===== src/rtl/seq_decoder.sv =====
// seq_decoder: multi-cycle fetch/execute control unit.
// Owns the PC, sequences ROM fetch, GPR/ALU/stack strobes and RAM handshakes.
package seq_decoder_pkg;
    localparam logic [7:0] OP_NOP = 8'h00;
    localparam logic [7:0] OP_LD  = 8'h01;
    localparam logic [7:0] OP_LDR = 8'h02;
    localparam logic [7:0] OP_ADD = 8'h03;
    localparam logic [7:0] OP_SUB = 8'h04;
    localparam logic [7:0] OP_INC = 8'h05;
    localparam logic [7:0] OP_DEC = 8'h06;
    localparam logic [7:0] OP_CLR = 8'h07;
    localparam logic [7:0] OP_FIL = 8'h08;
    localparam logic [7:0] OP_PSH = 8'h09;
    localparam logic [7:0] OP_POP = 8'h0A;
    localparam logic [7:0] OP_JMP = 8'h0B;
    localparam logic [7:0] OP_JZ  = 8'h0C;
    localparam logic [7:0] OP_LDM = 8'h0D;
    localparam logic [7:0] OP_STM = 8'h0E;
    localparam logic [7:0] OP_HLT = 8'h0F;

    localparam logic [4:0] ALU_NONE = 5'd0;
    localparam logic [4:0] ALU_ADD  = 5'd1;
    localparam logic [4:0] ALU_SUB  = 5'd2;

    localparam logic [1:0] FLT_NONE = 2'd0;
    localparam logic [1:0] FLT_OVF  = 2'd1;
    localparam logic [1:0] FLT_UNF  = 2'd2;
    localparam logic [1:0] FLT_MEM  = 2'd3;
endpackage

module seq_decoder
    import seq_decoder_pkg::*;
#(
    parameter int DATA_W      = 8,
    parameter int REG_AW      = 3,
    parameter int PC_W        = 8,
    parameter int MEM_AW      = 8,
    parameter int MEM_TIMEOUT = 15,
    parameter int INSTR_W     = 8 + 2 * DATA_W
) (
    input  logic               clk,
    input  logic               rst_n,
    output logic [PC_W-1:0]    rom_addr,
    input  logic [INSTR_W-1:0] rom_data,
    output logic               gpr_w_enable,
    output logic [REG_AW-1:0]  gpr_w_addr,
    output logic [DATA_W-1:0]  gpr_w_data,
    output logic [REG_AW-1:0]  gpr_r_addr_a,
    output logic [REG_AW-1:0]  gpr_r_addr_b,
    input  logic [DATA_W-1:0]  gpr_r_data_a,
    input  logic [DATA_W-1:0]  gpr_r_data_b,
    output logic               flags_w_enable,
    input  logic               flag_z,
    output logic [4:0]         alu_operation,
    output logic [DATA_W-1:0]  alu_A,
    output logic [DATA_W-1:0]  alu_B,
    input  logic [DATA_W-1:0]  alu_C,
    output logic               stack_push_enable,
    output logic [DATA_W-1:0]  stack_push_data,
    output logic               stack_pop_enable,
    input  logic [DATA_W-1:0]  stack_pop_data,
    input  logic               stack_full,
    input  logic               stack_empty,
    output logic               mem_req,
    output logic               mem_we,
    output logic [MEM_AW-1:0]  mem_addr,
    output logic [DATA_W-1:0]  mem_wdata,
    input  logic               mem_ack,
    input  logic [DATA_W-1:0]  mem_rdata,
    output logic               halted,
    output logic [1:0]         fault
);

    localparam int CNT_W = $clog2(MEM_TIMEOUT + 1);

    typedef enum logic [1:0] {
        S_FETCH,
        S_EXEC,
        S_MEM_WAIT,
        S_HALT
    } state_t;

    state_t             state_q, state_d;
    logic [PC_W-1:0]    pc_q, pc_d;
    logic [INSTR_W-1:0] ir_q, ir_d;
    logic [CNT_W-1:0]   cnt_q, cnt_d;
    logic [1:0]         fault_q, fault_d;

    logic [INSTR_W-1:0] instr;
    logic [7:0]         opcode;
    logic [DATA_W-1:0]  arg_a;
    logic [DATA_W-1:0]  arg_b;
    logic [REG_AW-1:0]  ra;
    logic [REG_AW-1:0]  rb;
    logic [PC_W-1:0]    pc_inc;
    logic               is_stm;
    logic               unused_bits;

    // EXEC decodes the ROM word directly; MEM_WAIT replays it from IR
    assign instr  = (state_q == S_EXEC) ? rom_data : ir_q;
    assign opcode = instr[INSTR_W-1 -: 8];
    assign arg_a  = instr[2*DATA_W-1 -: DATA_W];
    assign arg_b  = instr[DATA_W-1:0];
    assign ra     = arg_a[REG_AW-1:0];
    assign rb     = arg_b[REG_AW-1:0];
    assign pc_inc = pc_q + PC_W'(1);
    assign is_stm = (opcode == OP_STM);

    assign unused_bits = ^arg_a[DATA_W-1:REG_AW];

    assign rom_addr = pc_q;
    assign halted   = (state_q == S_HALT);
    assign fault    = fault_q;

    always_comb begin
        state_d           = state_q;
        pc_d              = pc_q;
        ir_d              = ir_q;
        cnt_d             = cnt_q;
        fault_d           = fault_q;
        gpr_w_enable      = 1'b0;
        gpr_w_addr        = '0;
        gpr_w_data        = '0;
        gpr_r_addr_a      = '0;
        gpr_r_addr_b      = '0;
        flags_w_enable    = 1'b0;
        alu_operation     = ALU_NONE;
        alu_A             = '0;
        alu_B             = '0;
        stack_push_enable = 1'b0;
        stack_push_data   = '0;
        stack_pop_enable  = 1'b0;
        mem_req           = 1'b0;
        mem_we            = 1'b0;
        mem_addr          = '0;
        mem_wdata         = '0;

        unique case (state_q)
            S_FETCH: begin
                state_d = S_EXEC;
            end

            S_EXEC: begin
                ir_d    = rom_data;
                state_d = S_FETCH;
                pc_d    = pc_inc;
                case (opcode)
                    OP_LD: begin
                        gpr_r_addr_b = rb;
                        gpr_w_enable = 1'b1;
                        gpr_w_addr   = ra;
                        gpr_w_data   = gpr_r_data_b;
                    end
                    OP_LDR: begin
                        gpr_w_enable = 1'b1;
                        gpr_w_addr   = ra;
                        gpr_w_data   = arg_b;
                    end
                    OP_ADD, OP_SUB: begin
                        gpr_r_addr_a   = ra;
                        gpr_r_addr_b   = rb;
                        alu_A          = gpr_r_data_a;
                        alu_B          = gpr_r_data_b;
                        alu_operation  = (opcode == OP_ADD) ? ALU_ADD : ALU_SUB;
                        flags_w_enable = 1'b1;
                        gpr_w_enable   = 1'b1;
                        gpr_w_addr     = ra;
                        gpr_w_data     = alu_C;
                    end
                    OP_INC, OP_DEC: begin
                        gpr_r_addr_a   = ra;
                        alu_A          = gpr_r_data_a;
                        alu_B          = DATA_W'(1);
                        alu_operation  = (opcode == OP_INC) ? ALU_ADD : ALU_SUB;
                        flags_w_enable = 1'b1;
                        gpr_w_enable   = 1'b1;
                        gpr_w_addr     = ra;
                        gpr_w_data     = alu_C;
                    end
                    OP_CLR, OP_FIL: begin
                        gpr_w_enable = 1'b1;
                        gpr_w_addr   = ra;
                        gpr_w_data   = (opcode == OP_FIL) ? '1 : '0;
                    end
                    OP_PSH: begin
                        gpr_r_addr_a = ra;
                        if (stack_full) begin
                            fault_d = FLT_OVF;
                            state_d = S_HALT;
                            pc_d    = pc_q;
                        end else begin
                            stack_push_enable = 1'b1;
                            stack_push_data   = gpr_r_data_a;
                        end
                    end
                    OP_POP: begin
                        if (stack_empty) begin
                            fault_d = FLT_UNF;
                            state_d = S_HALT;
                            pc_d    = pc_q;
                        end else begin
                            stack_pop_enable = 1'b1;
                            gpr_w_enable     = 1'b1;
                            gpr_w_addr       = ra;
                            gpr_w_data       = stack_pop_data;
                        end
                    end
                    OP_JMP: begin
                        pc_d = arg_b[PC_W-1:0];
                    end
                    OP_JZ: begin
                        if (flag_z) pc_d = arg_b[PC_W-1:0];
                    end
                    OP_LDM, OP_STM: begin
                        mem_req  = 1'b1;
                        mem_we   = is_stm;
                        mem_addr = arg_b[MEM_AW-1:0];
                        if (is_stm) begin
                            gpr_r_addr_a = ra;
                            mem_wdata    = gpr_r_data_a;
                        end
                        cnt_d   = '0;
                        state_d = S_MEM_WAIT;
                        pc_d    = pc_q;
                    end
                    OP_HLT: begin
                        state_d = S_HALT;
                        pc_d    = pc_q;
                    end
                    default: ;
                endcase
            end

            S_MEM_WAIT: begin
                mem_req  = !mem_ack;
                mem_we   = is_stm;
                mem_addr = arg_b[MEM_AW-1:0];
                if (is_stm) begin
                    gpr_r_addr_a = ra;
                    mem_wdata    = gpr_r_data_a;
                end
                if (mem_ack) begin
                    if (!is_stm) begin
                        gpr_w_enable = 1'b1;
                        gpr_w_addr   = ra;
                        gpr_w_data   = mem_rdata;
                    end
                    pc_d    = pc_inc;
                    state_d = S_FETCH;
                end else if (cnt_q == CNT_W'(MEM_TIMEOUT - 1)) begin
                    fault_d = FLT_MEM;
                    state_d = S_HALT;
                end else begin
                    cnt_d = cnt_q + CNT_W'(1);
                end
            end

            S_HALT: ;
        endcase
    end

    always_ff @(posedge clk or negedge rst_n) begin
        if (!rst_n) begin
            state_q <= S_FETCH;
            pc_q    <= '0;
            ir_q    <= '0;
            cnt_q   <= '0;
            fault_q <= FLT_NONE;
        end else begin
            state_q <= state_d;
            pc_q    <= pc_d;
            ir_q    <= ir_d;
            cnt_q   <= cnt_d;
            fault_q <= fault_d;
        end
    end

endmodule


===== config.mk =====
export PLATFORM = asap7
export DESIGN_NAME = seq_decoder
export DESIGN_NICKNAME = d
export VERILOG_FILES = /design/src/rtl/seq_decoder.sv
export SDC_FILE = /design/constraint.sdc
export NUM_CORES = 1
export LEC_CHECK = 0
export BUFFER_PORTS_ARGS = -buffer_cell BUFx4_ASAP7_75t_R
export CELL_PAD_IN_SITES_DETAIL_PLACEMENT = 1
export CELL_PAD_IN_SITES_GLOBAL_PLACEMENT = 1
export CORE_ASPECT_RATIO = 0.5
export CORE_MARGIN = 1
export CORE_UTILIZATION = 38
export CORNER = BC
export CTS_CLUSTER_SIZE = 20
export DETAILED_ROUTE_END_ITERATION = 12
export PLACE_DENSITY_LB_ADDON = 0.1
export SLEW_MARGIN = 0
export SYNTH_ARGS = -nofsm -noshare
export SYNTH_HDL_FRONTEND = slang
export SYNTH_SLANG_ARGS = --single-unit

===== constraint.sdc =====
# times in ps, capacitances in fF
create_clock -name clk -period 310 [get_ports clk]
set_clock_uncertainty 20 [all_clocks]
set_input_delay 0 -clock clk [delete_from_list [all_inputs] [get_ports clk]]
set_output_delay 0 -clock clk [all_outputs]
set_load 10 [all_outputs]

# [After elaboration in Yosys (flattened, before gate mapping)]
# Index checks and enable logic that the tools add are counted.
# Widths: inputs -> output; s select.
[word_totals] ff_bits=40 latchBits=0 ramBits=0 romBits=0 in_bits=70 elab_cells=126 memories=0
[classes] n_addsub=2 mul=0 div_mod_pow=0 order_cmp=0 eq_ne=31 shifts=0 muxes=70 bitwise_logic=0 reduce_logical=17
[op_table] cell="$mux 8" n=17
[op_table] cell="$pmux 8 s2" n=5
[op_table] cell="$pmux 8 s5" n=2
[op_table] cell="$eq 8x4->1 const B" n=8
[op_table] cell="$eq 8x3->1 const B" n=4
[op_table] cell="$mux 24" n=1
[op_table] cell="$pmux 3 s2" n=4
[op_table] cell="$mux 2" n=10
[op_table] cell="$mux 3" n=6
[op_table] cell="$eq 8x2->1 const B" n=2
[op_table] cell="$ne 3x3->1 const B" n=5
[op_table] cell="$mux 1" n=12
[op_table] cell="$mux 4" n=3
[op_table] cell="$pmux 2 s2" n=3
[op_table] cell="$ne 2x2->1 const B" n=5
[op_table] cell="$add 8x1->8 const B" n=1
[op_table] cell="$eq 8x1->1 const B" n=1
[op_table] cell="$pmux 1 s2" n=4
[op_table] cell="$pmux 2 s4" n=1
[op_table] cell="$pmux 4 s2" n=1
[op_table] cell="$reduce_or 2->1" n=4
[op_table] cell="$reduce_or 8->1" n=1
[op_table] cell="$pmux 2 s3" n=1
[op_table] cell="$reduce_and 6->1" n=1
[op_table] cell="16 further kinds" n=18

# [Depth between registers and ports, before layout]
# Gate-level depths: netlist of the first run.
[depth] ltp_word=6 mapped_depth=11 mapped_depth_nobuf=8

# [Least setup slack after synthesis of the first run]
# No wires, ideal clock.
[synth_timing] kind="reg2out" from="register state_q[1]" to="output stack_push_data[0]" arrival_ps=251.1 path_slack_ps=38.9 path_stages_with_launch=8 path_cell_list="DFFASRHQNx1 INVx4 BUFx4f OR4x1 AO222x2 OR4x1 INVx2 AND2x2"
[synth_via] elab_chain_len=5
[synth_rtl] item="from (decl)" line_no="83" text="state_t state_q, state_d;"
[synth_rtl] item="from (signal assigned)" line_no="270" text="state_q <= state_d;"
[synth_rtl] item="$eq 2x1->1 (*)" line_no="100, 138"
[synth_rtl] item="$mux 24"
[synth_rtl] item="$eq 8x4->1" line_no="147" text="case (opcode)"
[synth_rtl] item="$mux 8" line_no="147"
[synth_rtl] item="$mux 8 (*)" line_no="138" text="unique case (state_q)"
[synth_rtl] item="to (decl)" line_no="59" text="output logic [DATA_W-1:0] stack_push_data,"
# Every way passes the cells marked *; elsewhere a longest branch is shown, timed or not.

# [Worst setup path in the final report of the first run]
[layout_timing] from="register state_q[0]" to="output gpr_w_data[4]"
[layout_via] elab_chain_len=6 word_cells_on_any_way=20 classes_between="eq/ne: 12; mux: 6; reduce/logical: 2"
[layout_rtl] item="$eq 2x1->1" line_no="100, 138"
[layout_rtl] item="$mux 24"
[layout_rtl] item="$eq 8x2->1, or another cell as far along" line_no="147"
[layout_rtl] item="$reduce_or 4->1 (no source line), or another cell as far along"
[layout_rtl] item="$pmux 8 s5 / $mux 8 (equally long branches)" line_no="147, 242"
[layout_rtl] item="$pmux 8 s2 (*)" line_no="138"
[layout_rtl] item="to (decl)" line_no="47" text="output logic [DATA_W-1:0] gpr_w_data,"
# Marks and branches as above.

==> run summary, run 1 <==
outcome = finished, final reports clean
adder-cell share of the synthesized area = 0%
total CTS buffers = 5
Worst R2R End = cnt_q[2]$_DFFE_PN0P_
fraction of layout cells with a size suffix above 1 = 57.28%
total grt overflow = 0
Worst R2R Path Depth = 10
FMAX = 3.243 GHz
CTS H-tree depth = 2
worst path required time = 290 ps
XOR/XNOR Fraction of Synth Area = 0.3392%
pre-CTS setup slack = 22.06 ps
worst-path fanout max = 7
largest net degree at the start of global routing = 37
Max rail drop VDD = 0.001564 V
Root Driver = BUFx4
wire per inst = 2.387 um
Hold EP = ir_q[9]$_DFF_PN0_
placed cell areas = 63.41 um2
final core utilization = 61.79%
slowest CP cell = DFFASRHQNx1
crit path launch type = flip-flop
synth unique cells = 41
min Tclk post-route = 308.4 ps
design area = 73.41 um2
Min-Delay Startpoint = rom_data[9]
Die Width = 17.78 um
worst path buffer plus inverter count = 4
antenna cells = 0
Simple-Gate Fraction of Synth Area = 28.28%
GP Congestion = 0.5955
Residual DRC = 0
DR pass1 iterations = 4
Relative slew margins = 55.60%
critical path class = flip-flop to primary output
port buffer count = 140
Die H = 9.888 um
Final Setup Violations = 0
reg2reg setup slack = 32 ps
Crit Reg-Reg Startpoint = state_q[1]$_DFFE_PN0P_
vias per inst = 7.264
Fin. Hold Viols = 0
Seq cells post-synth = 35
Syn Area/Cell = 0.1231 um2
CP cell instances = BUFx6f > BUFx6f > OR3x1 > AOI22x1 > BUFx3 > AND3x4 > AO22x2 > OA21x2 > AO221x1 > BUFx6f
max-slew violation count = 0
largest family of logic cells by synthesized area = compound AO/OA/AOI/OAI gates
CTS tree = done
FILL cells = 947
Die Area = 175.8 um2
vias in the first global route = 4661
Starting Density = 39.80%
Ys Warns = 1
Cell Area, Synth = 47.28 um2
Slew @ Worst Pin = 142.1 ps
cell area power density = 3989 mW/mm2
clk sinks = 35
initial DRC count = 80
maximum capacitance violations = 0
fraction of the cycle the final worst path needs = 99.47%
floorplan row count = 28
Layout Nets = 715
share of the synthesized area in the top cell type = 28.06%
overall routed net length = 1676 um
I/O Pins = 149
Critical Path End Type = primary output
first-pass GRT wire length = 2477 um
Total GRT Usage = 10.97%
Worst setup startpoint = state_q[0]$_DFFE_PN0P_
Worst EP arrival = 288 ps
Seq/Total Area, Yosys = 28.06%
RSZ-0062 raised after global routing = yes
Core Box Area = 118.8 um2
CP most frequent cell = BUFx6f
Vias = 5099
Hold Slack = 1.311 ps
PnR worst setup slack = 1.643 ps
post-route ant nets = 0
top post-synthesis cells by area = DFFASRHQNx1, OA21x2, AO21x1
CTS clk-pin slew, worst paths = 17 ps
CP delay by family, top = compound AO/OA/AOI/OAI gates
HP Class = input port to flip-flop
max incr delay on CP = 44 ps
CTS Buffer Depth = 2
Final TNS setup = 0 ps
compound-cell area share of the yosys netlist = 34.04%
DPL Wire Length = 1195 um
worst hold path stage count = 6
Mapped Cells = 384
Lkg Pwr = 0.05579 uW
worst-skew pair later-pin latency = 42 ps
post-synthesis cell type with the largest combined area = DFFASRHQNx1
Area Overhead vs Synth = 55.26%
## layout make-up
| type | count | area [um2] | share of cell area (%) |
|---|---|---|---|
| timing repair inverter | 2 | 0.1166 | 0.1589 |
| multi-input combinational | 281 | 30.44 | 41.47 |
| timing repair buffer | 240 | 23.44 | 31.94 |
| inverter | 42 | 1.954 | 2.661 |
| tap | 56 | 1.633 | 2.224 |
| sequential | 35 | 13.27 | 18.07 |
| tie | 38 | 1.662 | 2.264 |
| clock buffer | 8 | 0.8894 | 1.212 |
## what timing repair did
| item | 4_1_cts | 5_1_grt |
|---|---|---|
| resized for setup | 16 | 56 |
| setup endpoints to repair | 34 | 38 |
| cloned | 0 | 3 |
| hold endpoints to repair | 62 | 0 |
| pin swaps | 5 | 17 |
| setup buffers | 8 | 12 |
| hold buffers | 69 | 0 |
## where the power goes
group	internal [uW]	switching, uW	total (uW)
registers	102	0	102
clock network	68.5	59.9	128
logic	36.9	25.7	62.6
total	207	85.6	293
## metal layers
layer	GRT usage, %	wire length (um)
M2	26.23	669
M3	20.76	769
M4	2.786	157
M5	3.698	79
M6	0	0
M7	0	0
## sequential cells by signal (all words and copies together) (netlist names)
| name | flops |
|---|---|
| rom_addr | 8 |
| ir_q | 19 |
| fault | 2 |
| state_q | 2 |
| cnt_q | 4 |
## worst min-delay path, delay by kind of cell
kind | cells | cell delay (ps)
AND/OR/NAND/NOR | 1 | 11
buffers and inverters | 4 | 53
AO/OA/AOI/OAI | 1 | 12
## worst max-delay path by stage
stage	end	slack, ps	depth (start not counted)
2_1_floorplan	stack_push_data[0]	39	7
3_3_place_gp	gpr_w_data[6]	23	8
3_5_place_dp	gpr_w_data[6]	22	8
4_1_cts	gpr_w_data[6]	-1	9
5_1_grt	gpr_w_data[4]	-4	10
6_report	gpr_w_data[4]	2	10
## cell usage after synthesis, drive strengths merged
cell and instances:
OAI21 15, AO33 1, NAND3 1, AO211 2, NAND2 19, AO21 34
AOI22 5, AO221 11, TIELO 1, BUF 25, AO32 8, XOR2 1
AND3 26, OR5 1, TIEHI 1, OR4 9, OR3 28, OR2 5
NOR2 7, AO22 20, AOI21 4, OA33 2, OA211 5, AO222 1
AOI211 1, AND4 4, AND2 40, DFFASRHQN 35, INV 42, OA21 30
## kinds of logic after synthesis
family	after synthesis
simple gates	140
compound gates	139
buf+inv	67
flops	35
other cells	2
xor+xnor	1
## cells in the final DEF, fill, tap and decap left out, types with 2 or more instances in the layout
cell         synthesis  final
BUFx4                0    124
BUFx2               14     71
INVx1               39     38
DFFASRHQNx1         35     35
TIEHIx1              1     35
AO21x1              34     33
OA21x2              30     30
AND2x2              31     29
OR3x1               28     26
BUFx3                5     23
AND3x1              25     22
NAND2x1             18     17
BUFx6f               3     17
OAI21x1             15     15
AO22x2               7     15
AND2x4               9     11
AO221x1             10      9
BUFx4f               2      9
OR4x1                9      8
AO32x1               8      8
NOR2x1               7      7
AOI22x1              5      5
OA211x2              5      5
OR2x2                5      5
AO22x1              13      5
AND4x1               4      4
AND3x4               1      4
AOI21x1              4      4
INVx2                2      3
TIELOx1              1      3
INVx3                0      2
NAND2x2              1      2
OR3x2                0      2
AO221x2              1      2
AO211x2              2      2
OA33x2               2      2
BUFx12f              1      2
## metrics by stage
stage          instances  power, uW
2_1_floorplan        420      115.3
3_3_place_gp         602      152.1
3_5_place_dp         602      152.3
4_1_cts              687      293.6
5_1_grt              702      301.4
6_report             702      292.8
Power figures use the tool's default switching activity.
==> inputs of run 2 (changes only) <==
--- a/config.mk
+++ b/config.mk
@@ -10,7 +10,7 @@
 export CELL_PAD_IN_SITES_GLOBAL_PLACEMENT = 1
 export CORE_ASPECT_RATIO = 0.5
 export CORE_MARGIN = 1
-export CORE_UTILIZATION = 38
+export CORE_UTILIZATION = 41
 export CORNER = BC
 export CTS_CLUSTER_SIZE = 20
 export DETAILED_ROUTE_END_ITERATION = 12
==> constraint.sdc (replaced) <==
# times in ps, capacitances in fF
create_clock -name clk -period 400 [get_ports clk]
set_clock_uncertainty 20 [all_clocks]
set_input_delay 0 -clock clk [delete_from_list [all_inputs] [get_ports clk]]
set_output_delay 0 -clock clk [all_outputs]
set_load 10 [all_outputs]
==> run 2 against run 1 <==
Cell count shrank 4.8%. Via count shrank 5.1%. Largest cell class unchanged. Utilization grew 0.40 points. Critical path type unchanged. Worst hold slack lost 0.76 ps. Non-clock buffer count shrank 28. Largest power group unchanged.
==> run summary, run 2 (synthesized netlist as in run 1, its figures left out) <==
Slew @ Worst Pin = 133.1 ps (-8.957 ps)
Fin. Hold Viols = 0 (unchanged)
Residual DRC = 0 (unchanged)
HP Class = input port to async pin
worst-skew pair later-pin latency = 42 ps (about the same)
post-route ant nets = 0 (unchanged)
CP most frequent cell = OA21x2
Vias = 4838 (-5.1%)
floorplan row count = 27 (-3.6%)
CTS clk-pin slew, worst paths = 17 ps (about the same)
clk sinks = 35 (unchanged)
Total GRT Usage = 11.48% (+0.51 points)
Die Area = 164.9 um2 (-6.2%)
Starting Density = 42.90% (+3.1 points)
design area = 68.56 um2 (-6.6%)
vias in the first global route = 4578 (-1.8%)
DR pass1 iterations = 4 (unchanged)
most frequent cells in the layout = BUFx4, BUFx2, INVx1
slowest CP cell = DFFASRHQNx1
Relative slew margins = 58.40% (+2.8 points)
Lkg Pwr = 0.04788 uW (-14%)
max incr delay on CP = 56 ps (+12 ps)
CTS tree = done
Die Width = 17.19 um (-3.3%)
Top Metal Used = M5
worst-path fanout max = 25 (+18)
antenna cells = 0 (unchanged)
overall routed net length = 1554 um (-7.3%)
total grt overflow = 0 (unchanged)
DRT M2 WL = 613 um (-8.4%)
vias per inst = 7.243 (-0.29%)
fraction of layout cells with a size suffix above 1 = 52.12% (-5.2 points)
port buffer count = 140 (unchanged)
critical path class = flip-flop to primary output
Critical Path End Type = primary output
FMAX = 2.864 GHz
CTS H-tree depth = 2 (unchanged)
Crit Reg-Reg Startpoint = state_q[1]$_DFFE_PN0P_
wire length on M4 = 162 um (+3.2%)
Layout Nets = 684 (-4.3%)
Final Setup Violations = 0 (unchanged)
placed cell areas = 62.68 um2 (-1.1%)
RSZ-0062 raised after global routing = no
initial DRC count = 113 (+41%)
GP Congestion = 0.5856 (-1.7%)
Die H = 9.594 um (-3.0%)
cell area power density = 3371 mW/mm2 (-15%)
crit path launch type = flip-flop
DPL Wire Length = 1161 um (-2.8%)
CP delay by family, top = compound AO/OA/AOI/OAI gates
commonest non-fill, non-tap cell in the layout = BUFx4
total CTS buffers = 5 (unchanged)
max-slew violation count = 0 (unchanged)
max reg flops = 19 (unchanged)
largest net degree at the start of global routing = 36 (-2.7%)
first-pass GRT wire length = 2374 um (-4.2%)
I/O Pins = 149 (unchanged)
most flop-heavy register = ir_q
worst path buffer plus inverter count = 3 (-1)
fraction of the cycle the final worst path needs = 87.28%
CP cell instances = INVx2 > AND2x2 > BUFx3 > OA21x2 > AO22x1 > OA21x2 > AO221x2 > BUFx4
Worst setup startpoint = state_q[0]$_DFFE_PN0P_
wire per inst = 2.326 um (-2.6%)
Worst EP arrival = 329 ps (+41 ps)
outcome = finished, final reports clean
Max rail drop VDD = 0.001329 V (-15%)
Root Driver = BUFx4
worst path required time = 380 ps (+90 ps)
Area Overhead vs Synth = 44.99%
maximum capacitance violations = 0 (unchanged)
Final TNS setup = 0 ps (unchanged)
min Tclk post-route = 349.1 ps
CTS Buffer Depth = 2 (unchanged)
M3 wire length = 701 um (-8.8%)
Core Box Area = 110.2 um2 (-7.2%)
==> run 2: per-layer routing <==
layer  vias up  GRT usage [%]
M1        1808              -
M2        2555          26.93
M3         382          22.28
M4          93          3.355
M5           0          3.224
M6           0              0
M7           -              0
==> run 2: worst register-to-register path, stage delays in order (launching register included) <==
cell	delay (ps)
DFFASRHQNx1	52
INVx4	21
OAI21x1	40
AOI22x1	43
AO33x2	60
OR3x1	29
OAI21x1	6
AO22x2	19
==> run 2: where the power goes <==
| part | leakage [uW] | switching, uW | total (uW) | internal [uW] |
|---|---|---|---|---|
| Sequential | 0.00369 | 0 | 78.9 | 78.9 |
| Combinational | 0.0434 | 19.4 | 47.9 | 28.4 |
| Clock | 0.000761 | 46.4 | 104 | 57.9 |
| Total | 0.0479 | 65.8 | 231 | 165 |
==> run 2: layout make-up <==
type	instances	area, um2
tie cells	38	1.662
repair buffers	212	19.60
multi-input cells	280	29.63
clock buffers	7	0.9185
flip-flops and latches	35	13.27
fillers	923	41.67
inverters	42	1.910
well taps	54	1.575
==> run 2: final timing paths <==
check,to,slack [ps],depth (start not counted)
worst min register to register,fault[0]$_DFFE_PN0P_,20,1
worst max register to register,rom_addr[7]$_DFFE_PN0P_,98,7
worst max-delay path,gpr_w_data[6],51,8
min in group clk,ir_q[9]$_DFF_PN0_,2,6
max in group asynchronous,ir_q[20]$_DFF_PN0_,322,5
worst min-delay path,ir_q[5]$_DFF_PN0_,0.6,5
==> run 2: stage by stage <==
| step | total power, uW | instances | hold slack [ps] | utilization, % | setup WS (ps) |
|---|---|---|---|---|---|
| floorplan | 89.37 | 420 | -36.90 | - | 128.9 |
| global placement | 117.8 | 593 | -8.444 | 56.87 | 103.4 |
| detailed placement | 118.0 | 593 | -7.319 | 56.87 | 103.0 |
| CTS | 231.5 | 668 | 1.041 | 62.20 | 55.47 |
| global route | 237.5 | 668 | 1.288 | 62.20 | 44.19 |
| finish | 231.1 | 668 | 0.5556 | 62.20 | 50.89 |
==> run 2: what timing repair did <==
item | in CTS | in global routing
setup endpoints to repair | 0 | 0
hold buffers | 68 | 0
hold endpoints to repair | 61 | 0
setup buffers | 0 | 0
resized for setup | 0 | 0
==> inputs of run 3 (changes only) <==
--- a/config.mk
+++ b/config.mk
@@ -12,6 +12,7 @@
 export CORE_MARGIN = 1
 export CORE_UTILIZATION = 41
 export CORNER = BC
+export CTS_BUF_LIST = BUFx8_ASAP7_75t_R
 export CTS_CLUSTER_SIZE = 20
 export DETAILED_ROUTE_END_ITERATION = 12
 export PLACE_DENSITY_LB_ADDON = 0.1
==> run 3 against run 2 <==
The flow now finishes with violations (hold timing). Sequential cell count stayed put. Maximum frequency is 1.4% higher. Critical endpoint unchanged. Largest cell class unchanged. Utilization is 0.82 points lower. Design area is 1.3% lower. Wire length is 1.9% lower. Critical path depth stayed put. Combinational power is 3% lower. Sequential power is 0.6% higher. Cell count is 2.2% lower. Die area stayed put. Sequential share of layout area is 0.26 points higher. Clock power is 12% higher.
==> run summary, run 3 (synthesized netlist as in run 1, its figures left out) <==
antenna cells = 0 (unchanged)
placed cell areas = 62.68 um2 (unchanged)
HP Class = input port to async pin
Critical Path End Type = primary output
Core Box Area = 110.2 um2 (unchanged)
post-route ant nets = 0 (unchanged)
DPL Wire Length = 1161 um (unchanged)
DR pass1 iterations = 4 (unchanged)
worst-path fanout max = 25 (unchanged)
fraction of the cycle the final worst path needs = 86.07% (-1.2 points)
Residual DRC = 0 (unchanged)
crit path launch type = flip-flop
final core utilization = 61.38% (-0.82 points)
Hold Slack = -2.485 ps (-3.040 ps)
Relative slew margins = 60.56% (+2.2 points)
Area Overhead vs Synth = 43.08%
GP Congestion = 0.5856 (unchanged)
Final Setup Violations = 0 (unchanged)
Fin. Hold Viols = 4 (+4)
CTS clk-pin slew, worst paths = 12 ps (-4 ps)
RSZ-0062 raised after global routing = no
Max rail drop VDD = 0.001698 V (+28%)
Lkg Pwr = 0.04687 uW (-2.1%)
floorplan row count = 27 (unchanged)
FILL cells = 920 (-0.33%)
port buffer count = 140 (unchanged)
Die Width = 17.19 um (unchanged)
Starting Density = 42.90% (unchanged)
CTS tree = done
vias in the first global route = 4562 (-0.35%)
Die H = 9.594 um (unchanged)
Final TNS setup = 0 ps (unchanged)
worst path required time = 380 ps (about the same)
critical path class = flip-flop to primary output
cts repair resizes = 0 (unchanged)
commonest non-fill, non-tap cell in the layout = BUFx4
most flop-heavy register = ir_q
clk sinks = 35 (unchanged)
Die Area = 164.9 um2 (unchanged)
most frequent cells in the layout = BUFx4, BUFx2, INVx1
I/O Pins = 149 (unchanged)
Total GRT Usage = 11.35% (-0.13 points)
total CTS buffers = 5 (unchanged)
Vias = 4735 (-2.1%)
FMAX = 2.905 GHz (+1.4%)
initial DRC count = 113 (unchanged)
design area = 67.65 um2 (-1.3%)
maximum capacitance violations = 0 (unchanged)
outcome = finished with violations
largest net degree at the start of global routing = 36 (unchanged)
max reg flops = 19 (unchanged)
Slew @ Worst Pin = 126.2 ps (-6.932 ps)
max-slew violation count = 0 (unchanged)
CTS H-tree depth = 2 (unchanged)
failing checks = hold timing
Worst EP arrival = 324 ps (-5 ps)
setup bufs post-CTS = 0 (unchanged)
Layout Nets = 669 (-2.2%)
fraction of layout cells with a size suffix above 1 = 50.92% (-1.2 points)
worst-skew pair later-pin latency = 37 ps (-6 ps)
wire per inst = 2.335 um (+0.39%)
cell area power density = 3583 mW/mm2 (+6.3%)
overall routed net length = 1525 um (-1.9%)
total grt overflow = 0 (unchanged)
min Tclk post-route = 344.3 ps (-4.824 ps)
CTS Buffer Depth = 2 (unchanged)
vias per inst = 7.251 (+0.12%)
first-pass GRT wire length = 2347 um (-1.1%)
cts hold-fix bufs = 53 (-22%)
Root Driver = BUFx8
-- run 3: final cells by class --
| type | count | area, um2 | area share [%] |
|---|---|---|---|
| Clock buffer | 6 | 1.050 | 1.552 |
| Clock inverter | 1 | 0.05832 | 0.08621 |
| Inverter | 42 | 1.910 | 2.823 |
| Multi-Input combinational cell | 280 | 29.63 | 43.79 |
| Sequential cell | 35 | 13.27 | 19.61 |
| Tap cell | 54 | 1.575 | 2.328 |
| Tie cell | 38 | 1.662 | 2.457 |
| Timing Repair Buffer | 197 | 18.50 | 27.35 |
-- run 3: power breakdown --
group          total (uW)  switching, uW  internal (uW)
combinational        46.7           19.1           27.6
sequential           79.4              0           79.4
clock                 116           47.8           68.5
total                 242           66.9            175
-- run 3: final timing paths --
check                                          end  cells past startpoint                    from  slack (ps)
max                                  gpr_w_data[6]                      8  state_q[0]$_DFFE_PN0P_          56
min                              ir_q[5]$_DFF_PN0_                      4                   rst_n          -2
max reg2reg                rom_addr[7]$_DFFE_PN0P_                      7  state_q[1]$_DFFE_PN0P_         101
max in group asynchronous       ir_q[19]$_DFF_PN0_                      4                   rst_n         331
min reg2reg                   fault[0]$_DFFE_PN0P_                      1    fault[0]$_DFFE_PN0P_          20
min in group clk              fault[1]$_DFFE_PN0P_                      5              stack_full           2
-- run 3: critical path: stages, from the launching register on --
cell and delay, ps:
DFFASRHQNx1 54, INVx2 27, AND2x2 41, BUFx3 36, OA21x2 30, AO22x1 20, OA21x2 17, AO221x2 24
BUFx4 25
-- run 3: per-stage QoR --
step | std cells | power (uW) | worst slack, ps
2_1_floorplan | 420 | 89.37 | 128.9
3_3_place_gp | 593 | 117.8 | 103.4
3_5_place_dp | 593 | 118.0 | 103.0
4_1_cts | 653 | 243.0 | 62.57
5_1_grt | 653 | 249.3 | 49.49
6_report | 653 | 242.4 | 55.71
-- run 3: per-layer routing --
metal	GRT usage [%]	vias up	wire length, um
M7	0	-	0
M6	0	0	0
M5	3.224	0	72
M4	3.402	90	160
M3	21.87	343	689
M2	26.69	2524	603
M1	-	1778	-
